### src/rtl/inst_predecode_queue.sv
// Instruction buffer: assembles NSHIFT-bit beats into INST_BITS words, predecodes
// them and queues them for the decoder. Predecode fields assume a 16-bit encoding.
module inst_predecode_queue #(
    parameter int unsigned NSHIFT    = 2,
    parameter int unsigned INST_BITS = 16,
    parameter int unsigned DEPTH     = 4
) (
    input  logic                       clk,
    input  logic                       reset,
    input  logic                       in_valid,
    input  logic [NSHIFT-1:0]          in_data,
    output logic                       in_ready,
    input  logic                       flush,
    output logic                       inst_valid,
    output logic [INST_BITS-1:0]       inst,
    input  logic                       inst_done,
    output logic                       pd_wide,
    output logic                       pd_branch,
    output logic                       pd_jump,
    output logic [$clog2(DEPTH+1)-1:0] count,
    output logic                       full,
    output logic                       partial
);
    localparam int unsigned BEATS = INST_BITS / NSHIFT;
    localparam int unsigned BW    = (BEATS > 1) ? $clog2(BEATS) : 1;
    localparam int unsigned PW    = $clog2(DEPTH);
    localparam int unsigned CW    = $clog2(DEPTH + 1);
    localparam int unsigned EW    = INST_BITS + 3;

    logic [BW-1:0]        r_beat;
    logic [INST_BITS-1:0] r_shift;
    logic [PW-1:0]        r_head;
    logic [PW-1:0]        r_tail;
    logic [CW-1:0]        r_count;
    logic [EW-1:0]        r_mem [DEPTH];

    logic [INST_BITS-1:0] w_word;
    logic                 w_wide;
    logic                 w_branch;
    logic                 w_jump;
    logic                 w_accept;
    logic                 w_last;
    logic                 w_push;
    logic                 w_pop;
    logic [EW-1:0]        w_head;

    assign full     = (r_count == CW'(DEPTH));
    assign in_ready = !full;
    assign count    = r_count;
    assign partial  = (r_beat != '0);

    assign w_accept = in_valid && in_ready && !flush;
    assign w_last   = (r_beat == BW'(BEATS - 1));
    assign w_push   = w_accept && w_last;
    assign w_pop    = inst_done && inst_valid && !flush;

    // Current word with this cycle's beat merged in, plus its predecode bits
    always_comb begin
        w_word = r_shift;
        w_word[r_beat * NSHIFT +: NSHIFT] = in_data;

        w_branch = (w_word[15:12] == 4'b0000);
        w_jump   = !w_word[15] && !w_word[14] && (w_word[13] || w_word[12]) &&
                   !w_word[11] && !w_word[10] && !w_word[7] && (w_word[9:8] == 2'b00);

        w_wide = 1'b1;
        if (w_word[15]) begin
            w_wide = 1'b0;
        end else if (w_word[14]) begin
            w_wide = 1'b1;
        end else if (w_word[13]) begin
            // only mov pc,src is wide among the aaa[2] group
            w_wide = (w_word[15:6] == 10'b0010000000);
        end
    end

    always_ff @(posedge clk or negedge reset) begin
        if (!reset) begin
            r_beat  <= '0;
            r_shift <= '0;
            r_head  <= '0;
            r_tail  <= '0;
            r_count <= '0;
        end else if (flush) begin
            r_beat  <= '0;
            r_head  <= '0;
            r_tail  <= '0;
            r_count <= '0;
        end else begin
            if (w_accept) begin
                r_shift <= w_word;
                r_beat  <= w_last ? '0 : r_beat + BW'(1);
            end
            if (w_push) begin
                r_tail <= r_tail + PW'(1);
            end
            if (w_pop) begin
                r_head <= r_head + PW'(1);
            end
            case ({w_push, w_pop})
                2'b10:   r_count <= r_count + CW'(1);
                2'b01:   r_count <= r_count - CW'(1);
                default: r_count <= r_count;
            endcase
        end
    end

    // Storage needs no reset: entries are only visible through r_count
    always_ff @(posedge clk) begin
        if (w_push && !flush) begin
            r_mem[r_tail] <= {w_wide, w_branch, w_jump, w_word};
        end
    end

    assign w_head     = r_mem[r_head];
    assign inst_valid = (r_count != '0);
    assign inst       = inst_valid ? w_head[INST_BITS-1:0] : '0;
    assign pd_jump    = inst_valid && w_head[INST_BITS];
    assign pd_branch  = inst_valid && w_head[INST_BITS+1];
    assign pd_wide    = inst_valid && w_head[INST_BITS+2];

endmodule

### config.mk
export PLATFORM = ihp-sg13g2
export DESIGN_NAME = inst_predecode_queue
export DESIGN_NICKNAME = d
export VERILOG_FILES = /design/src/rtl/inst_predecode_queue.sv
export SDC_FILE = /design/constraint.sdc
export NUM_CORES = 1
export LEC_CHECK = 0
export BUFFER_PORTS_ARGS = -buffer_cell sg13g2_buf_2
export CAP_MARGIN = 20
export CORE_UTILIZATION = 60
export DETAILED_ROUTE_END_ITERATION = 10
export GPL_TIMING_DRIVEN = 0
export PLACE_DENSITY = 0.89
export SLEW_MARGIN = 20
export SYNTH_ARGS = -nofsm -noshare
export SYNTH_HDL_FRONTEND = slang
export SYNTH_SLANG_ARGS = --single-unit
export TNS_END_PERCENT = 50
### constraint.sdc
create_clock -name clk -period 1.26 [get_ports clk]
set_input_delay 0.189 -clock clk [delete_from_list [all_inputs] [get_ports clk]]
set_output_delay 0.189 -clock clk [all_outputs]
set_load 0.005 [all_outputs]
# Yosys cells after proc, flatten, opt, wreduce, memory -nomap -nowiden
# Memories as Yosys holds them, arrays and structs flattened.
# Cells that the tools add are included.
# Widths: inputs -> output; s select.
[totals]
n_memories = 1
output_inout_bits = 26
ff_bits = 26
word_cells = 68
inputBits = 7
ram_bits = 76
[classes]
bitwise_logic = 1
n_eq_ne = 5
muxes = 16
n_addsub = 6
n_shift = 2
n_reduce_logical = 32
[mem_list]
columns = ["memory", "depth", "word_bits", "read_ports", "rd_ports_with_merged_regs", "write_ports", "line_no", "rtl"]
rows = [
  ["r_mem", 4, 19, 1, 0, 1, "35", "logic [EW-1:0] r_mem [DEPTH];"],
]
[op_table]
columns = ["operator", "n"]
rows = [
  ["$neg 4->34", 1],
  ["$shift 2x34->16 const A", 1],
  ["$shiftx 2x34->16", 1],
  ["$bwmux 16", 1],
  ["$mux 16", 1],
  ["$logic_and 1x1->1", 15],
  ["$mux 3", 4],
  ["$eq 10x8->1 const B", 1],
  ["$reduce_bool 3->1", 3],
  ["$mux 2", 4],
  ["$logic_not 1->1", 7],
  ["$add 3x1->3 const B", 2],
  ["$eq 3x3->1 const B", 2],
  ["$pmux 3 s2", 1],
  ["$reduce_bool 2->1", 3],
  ["$mux 1", 5],
  ["$add 2x1->2 const B", 2],
  ["$logic_not 4->1", 1],
  ["$sub 3x1->3 const B", 1],
  ["$eq 2x1->1 const B", 1],
  ["$eq 2x2->1 const B", 1],
  ["$logic_not 2->1", 1],
  ["$reduce_and 2->1", 1],
  ["$logic_or 1x1->1", 1],
  ["$not 1->1", 1],
]

# Depth between registers and ports, before layout
# Gate-level depths: netlist (run 1).
[logic_depth]
depth_word = 10
ltp_mapped = 9

# Least setup slack after synthesis (run 1)
# No wires, ideal clock.
[synth_path]
path_kind = "register -> register"
start = "reg r_beat[0]"
end = "mem r_mem[2][13] in the netlist's numbering"
stages_incl_launch_ff = 8
setup_slack_ps = 132
t_arrival_ps = 1005
required_ps = 1138
path_buffers = 3
path_cell_list = "dfrbpq_1 -> buf_16 -> and3_1 -> buf_8 -> nand3_1 -> nor2_2 -> buf_8 -> mux2_1"
[synth_between]
elab_chain_cells = 5
word_cells_on_any_way = 9
classes_between = "add/sub: 1; eq/ne: 1; shift: 2; mux: 3; reduce/logical: 2"
[synth_rtl]
columns = ["element", "line_no", "rtl"]
rows = [
  ["from (decl)", "30", "logic [BW-1:0] r_beat;"],
  ["from (signal assigned)", "92", "r_beat <= w_last ? '0 : r_beat + BW'(1);"],
  ["parallel branches: the longest is 5 deep, another holds $neg 4->34", "-", ""],
  ["to (decl)", "35", ""],
]
# Several ways; the timed one is not identified.

# Worst setup path after layout (run 1)
[layout_path]
start = "reg r_beat[2]"
end = "mem r_mem[2][16] in the netlist's numbering"
[layout_between]
elab_chain_cells = 10
word_cells_on_any_way = 22
classes_between = "add/sub: 1; eq/ne: 1; shift: 2; mux: 3; reduce/logical: 15"
[layout_rtl]
columns = ["element", "line_no", "rtl"]
rows = [
  ["$neg 4->34", "60", "w_word[r_beat * NSHIFT +: NSHIFT] = in_data;"],
  ["$shiftx 2x34->16 or $shift 2x34->16 (tied branches)", "60", ""],
  ["$bwmux 16", "60", ""],
  ["$logic_not 1->1", "63", "w_jump = !w_word[15] && !w_word[14] && (w_word[13] || w_word[12]) &&"],
  ["$logic_and 1x1->1 (3 in a row)", "63", ""],
  ["$logic_and 1x1->1 (3 in a row)", "64", "!w_word[11] && !w_word[10] && !w_word[7] && (w_word[9:8] == 2'b00);"],
]
# Parallel ways exist; a longest one is shown, timed or not.

==> results.toml, run 1 <==
[synth]
synth.most_common_cell = "dfrbpq_1"
yosysUniqueCellTypes = 36
yosysWarningCount = 1
synth-simple-area-share_pct = 12.7
syn_inst = 448
ys_top_cells_by_area = "dfrbpq_1 (52%), mux2_1 (12%), mux4_1 (7.6%)"
synth_compound_area_share_pct = 7.06
yosysSeqAreaShare_pct = 52.3
synth_comb_area_leader = "multiplexers"
synth_common_cells = "dfrbpq_1 (102), mux2_1 (65), o21ai_1 (43)"
netlist_area_mm2 = 0.00955
synth.ff_latch_count = 102
synthMuxAreaShare_pct = 20.1
syn_area_per_cell_um2 = 21.3
synth_top_area_share_pct = 52.3
synthFlopType = "dfrbpq_1"
yosysTopAreaCell = "dfrbpq_1"
yosys.area_share.xor_xnor_pct = 0.912

[global_routing]
overflow = 0
grt_first_pass_wirelength_um = 31300
top_usage_layer = "Metal2"
antenna_found_initial = 0
grt_usage_pct = 10.8
grt_max_degree = 17
grt_pass1_vias = 4286
metal2_usage_pct = 29.8
use_metal4_pct = 0.839
grt_use_metal3_pct = 14.7

[setup_path]
crit_path_max_incr_delay_ps = 190
worstReg2RegStart = "r_beat[2]"
crit_chain = "buf_8 -> and3_1 -> buf_8 -> nand3_1 -> buf_2 -> nor2_2 -> buf_8 -> nand4_1 -> o21ai_1"
startpoint_type = "register"
rrSetupSlack_ps = -180
timing.rr.end = "r_mem[2][16]"
critPathTopFamily = "simple AND/OR/NAND/NOR gates"
end_kind = "register"
path_class = "reg2reg"
r2r_cells = 9
cp.required_ps = 1460
cp_common_cell = "buf_8"
critical_path_arrival_ps = 1640
critPathBufInv = 4
path_max_fanout = 5
cp_slowest_cell = "dfrbpq_1"

[floorplan]
initial_core_util_pct = 60.9
ios = 33
rows = 33
nWellTaps = 0
die_x_um = 161
die_area_mm2 = 0.0260
fp.coreArea_mm2 = 0.0157
die_height_um = 161

[job]
max-cap-violations = 0

[timing]
rsz0062_at_grt = "yes"
setup_viol = 57
drv_slew = 0
tightest_slew_ps = 364
maxSlewHeadroom_pct = 85.5
skew_ps = 9.07
fin_setup_tns_ps = -4220
fin_crit_ps = 1440
whs_ps = 105
fmax_mhz = 692
hold_viol_final = 0
fin_crit_sh_pct = 115
layout_setup_ws_ps = -184
drv_fanout = 1

[routing]
via_per_inst = 7.02
drcViolationCount = 0
wl_metal4_um = 3290
wl_um = 25600
wl_per_cell_um = 37.2
drt_iter0_drc = 578
drt-metal2-wl_um = 12700
wl_metal3_um = 9580
dr.pass1.iters = 5
num_vias = 4838
drt.antenna.violating_nets = 0

[worst_hold_path]
min_to = "r_head[1]"
min_from = "flush"
whs_path_depth = 3
hp-class = "in2reg"

[power_and_ir_drop]
power_mw = 7.47
vdd_drop_max_v = 0.0126
power.density_mw_per_mm2 = 593
leakage_nw = 321

[finish]
syn2layout_area_growth_pct = 32.0
num-nets-final = 688
drive_gt1_share_pct = 25.0
antennaDiodeCount = 0
fillerInstances = 480
final_cell_area_mm2 = 0.0126

[clock_network]
clock_path_buffers = 2
clkTransAtPathRegs_ps = 40
postCtsHoldBufs = 0
h-tree-depth = 4
cts.sinks = 102
tritoncts = "done"
cts_buffers = 17
clk_latency_ps = 350
root_buffer = "buf_4"

[placed_design]
placed_area_mm2 = 0.0106
dp_slack_ps = -426
port_buffers = 32
place_hpwl_um = 13400
gp_congestion = 0.505

[status]
status = "finished with violations"
violations = "max-fanout violations, negative setup slack"
[sequential cells by signal, summed over array words and instances (netlist names)]
register	count
r_head	2
r_beat	3
r_shift	16
r_mem	76
r_tail	2
count	3
[metal layers]
layer,vias up,part of all wire (%)
Metal5,-,0.32
Metal3,414,37
Metal4,11,13
Metal1,2071,-
Metal2,2342,49
[how the worst max path moves through the flow]
stage / from / endpoint / slack, ps / cells after the start
6_report: r_beat[2] / r_mem[2][16] / -180 / 9
3_5_place_dp: count[2] / r_mem[2][11] / -430 / 9
4_1_cts: count[2] / inst[9] / -90 / 8
5_1_grt: r_beat[2] / r_mem[2][16] / -250 / 9
3_3_place_gp: r_beat[0] / r_mem[2][11] / -3 / 7
2_1_floorplan: r_beat[0] / r_mem[2][13] / 130 / 7
[what timing repair did]
| item | in CTS | in global routing |
|---|---|---|
| setup endpoints to repair | 104 | 108 |
| setup buffers | 32 | 50 |
| pin swaps | 15 | 26 |
| gates resized for setup | 91 | 59 |
[cell type report]
class	instances	area, µm²	share of cell area [%]
Inverter	16	88.9	0.705
Clock inverter	10	54.4	0.432
Sequential cell	102	5010	39.7
Clock buffer	17	392	3.11
Buffer	31	591	4.69
Multi-Input combinational cell	294	4030	32.0
Tie cell	76	552	4.38
Timing Repair Buffer	143	1890	15.0
[placed cells by master (no fill, tap or decap), types with 4 or more instances in the layout]
cell and n:
buf_1 73, nor2b_1 12, buf_16 16, tiehi 76
nor2_2 6, mux2_1 62, buf_8 45, nand3_1 8
o21ai_1 43, mux2_2 4, a21oi_2 8, a22oi_1 5
nand2b_1 11, a21oi_1 8, nand2_1 32, xnor2_1 4
nor2b_2 11, dfrbpq_1 96, mux4_1 19, or2_1 6
dfrbpq_2 6, inv_1 25, nand2_2 5, nor2_1 15
buf_2 50, buf_4 7, and2_1 5, nor3_2 7
[worst reg2reg max path: stages (launching register included)]
cell and delay (ps):
dfrbpq_1 190, buf_8 80, and3_1 130, buf_8 90
nand3_1 140, buf_2 140, nor2_2 130, buf_8 120
nand4_1 130, o21ai_1 160
[logic make-up (layout without fill, tap and decap cells)]
| kind of cell | count (synthesis) | in the layout |
|---|---|---|
| other | 1 | 76 |
| xor gates and xnor gates | 6 | 6 |
| AOI/OAI and AO/OA | 69 | 69 |
| buffers and inverters | 51 | 217 |
| muxes | 85 | 85 |
| DFF | 102 | 102 |
| and+or+nand+nor | 134 | 134 |
[power breakdown]
group          internal (mW)  switching, mW
sequential              4.59         0.0933
clock                  0.985          0.874
combinational          0.396          0.539
total                   5.97           1.51
[stage by stage]
stage	util, %	instances
4_1_cts	75.2	642
3_3_place_gp	66.2	555
2_1_floorplan	-	523
5_1_grt	80.4	689
3_5_place_dp	67.6	586
6_report	80.4	689
Note: power is estimated with default switching activity, not from simulation.
==> inputs of run 2 (changes only) <==
- CELL_PAD_IN_SITES_DETAIL_PLACEMENT: not set -> 0
- CELL_PAD_IN_SITES_GLOBAL_PLACEMENT: not set -> 1
- CORE_UTILIZATION: 60 -> 51
- GPL_ROUTABILITY_DRIVEN: not set -> 0
==> results.toml, run 2 (same netlist as run 1, synthesis figures left out) <==
[setup_path]
rrSetupSlack_ps = -20
critical_path_arrival_ps = 1100
end_kind = "output pin"
r2r_cells = 7
crit_path_max_incr_delay_ps = 230
path_max_fanout = 8
worstReg2RegStart = "r_beat[0]"
cp.required_ps = 1070
crit_chain = "buf_8 -> buf_16 -> mux4_1 -> nor2b_1 -> buf_2"
path_class = "reg2out"
cp_slowest_cell = "mux4_1"
startpoint_type = "register"
timing.rr.end = "r_mem[3][18]"

[status]
violations = "max-fanout violations, negative setup slack"
status = "finished with violations"

[routing]
wl_um = 19400
drt.antenna.violating_nets = 0
num_vias = 4091
dr.pass1.iters = 4
via_per_inst = 6.01
drt_iter0_drc = 225
drcViolationCount = 0
wl_per_cell_um = 28.5

[finish]
num-nets-final = 680
largest-register = "r_mem"
final_cell_area_mm2 = 0.0126
largest_reg_flops = 76
final_cell_count_no_fill = 681
antennaDiodeCount = 0
layout_common_cells = "dfrbpq_1 (96), tiehi (76), buf_1 (69), mux2_1 (60), buf_2 (47)"
seq_area_mm2 = 0.00501
layout_commonest_cell = "dfrbpq_1"
reg_top3 = "r_mem x76, r_shift x16"
fillerInstances = 730
drive_gt1_share_pct = 24.5
syn2layout_area_growth_pct = 32.2
multiInputGateArea_mm2 = 0.00401

[clock_network]
cts_buffers = 17
postCtsHoldBufs = 0
clk_latency_ps = 340
root_buffer = "buf_4"
h-tree-depth = 4
cts.sinks = 102
tritoncts = "done"
clkTransAtPathRegs_ps = 40
clock_path_buffers = 2

[floorplan]
nWellTaps = 0
initial_core_util_pct = 53.0
die_area_mm2 = 0.0295
die_height_um = 172
die_x_um = 172
ios = 33
fp.coreArea_mm2 = 0.0180
rows = 35

[global_routing]
grt_usage_pct = 8.63
grt_first_pass_wirelength_um = 28500
overflow = 0
grt_max_degree = 17
grt_pass1_vias = 4083
antenna_found_initial = 0

[timing]
fin_crit_ps = 1290
hold_viol_final = 0
drv_fanout = 1
setup_viol = 22
tightest_slew_ps = 351
fin_setup_tns_ps = -461
fin_crit_sh_pct = 103
rsz0062_at_grt = "yes"
maxSlewHeadroom_pct = 86.0
skew_ps = 5.20
fmax_mhz = 773
layout_setup_ws_ps = -33.3
drv_slew = 0

[placed_design]
port_buffers = 32
place_hpwl_um = 13600
placed_area_mm2 = 0.0106
placed_cells = 585
dp_slack_ps = -494

[power_and_ir_drop]
vdd_drop_max_v = 0.0109
leakage_nw = 454
power.density_mw_per_mm2 = 579

[worst_hold_path]
hp-class = "in2async"

[job]
max-cap-violations = 0
==> run 2: cell types whose count changed in the layout (fill, tap and decap cells not counted), moves of 3 or more <==
cell | before | now
buf_1 | 73 | 69
buf_16 | 16 | 21
buf_2 | 50 | 47
buf_8 | 45 | 40
nor2b_1 | 12 | 16
nor2b_2 | 11 | 7
==> run 2: per-layer routing <==
metal	global-route usage, %	wire (µm)	part of all wire [%]	up-vias
Metal5	0	0	0	-
Metal1	-	-	-	2057
Metal2	21.4	10200	53	1889
Metal4	0.246	878	4.5	0
Metal3	13.7	8340	43	145
==> run 2: critical path, delay by kind of cell (launching register included) <==
kind	cells	cell delay [ps]
buffers and inverters	3	250
and+or+nand+nor	1	80
muxes	1	230
DFF	1	210
==> run 2: how the worst max path moves through the flow <==
stage | from | end | slack [ps] | depth (start not counted)
floorplan | r_beat[0] | r_mem[2][13] | 130 | 7
global placement | r_beat[0] | r_mem[2][4] | -20 | 7
detailed placement | count[2] | inst[13] | -490 | 9
CTS | count[2] | inst[9] | -120 | 8
global route | r_head[0] | inst[12] | -120 | 5
finish | r_head[0] | inst[2] | -30 | 5
==> run 2: per-stage QoR <==
stage	utilization [%]	hold slack [ps]	total power, mW
final	70.0	48.3	7.32
after global routing	70.0	27.2	7.55
after CTS	65.6	44.1	7.23
after detailed placement	58.8	281	5.42
after floorplan	-	262	5.21
after global placement	57.6	271	5.37
==> run 2: final cells by class <==
cell class	instances	share of cell area [%]
clock inverters	10	0.431
inverters	16	0.747
flip-flops and latches	102	39.6
plain buffers	30	5.67
repair buffers	136	14.3
tie cells	76	4.37
clock buffers	17	3.10
multi-input cells	294	31.8
==> run 2: report_power, final <==
group / internal, mW / total, mW / switching, mW
Sequential: 4.59 / 4.67 / 0.0795
Combinational: 0.392 / 0.836 / 0.444
Clock: 0.983 / 1.81 / 0.830
Total: 5.96 / 7.32 / 1.35
==> run 2: repair_timing <==
item / in CTS / in global routing
setup buffers: 29 / 47
pin swaps: 15 / 30
gates resized for setup: 95 / 57
setup endpoints to repair: 110 / 103
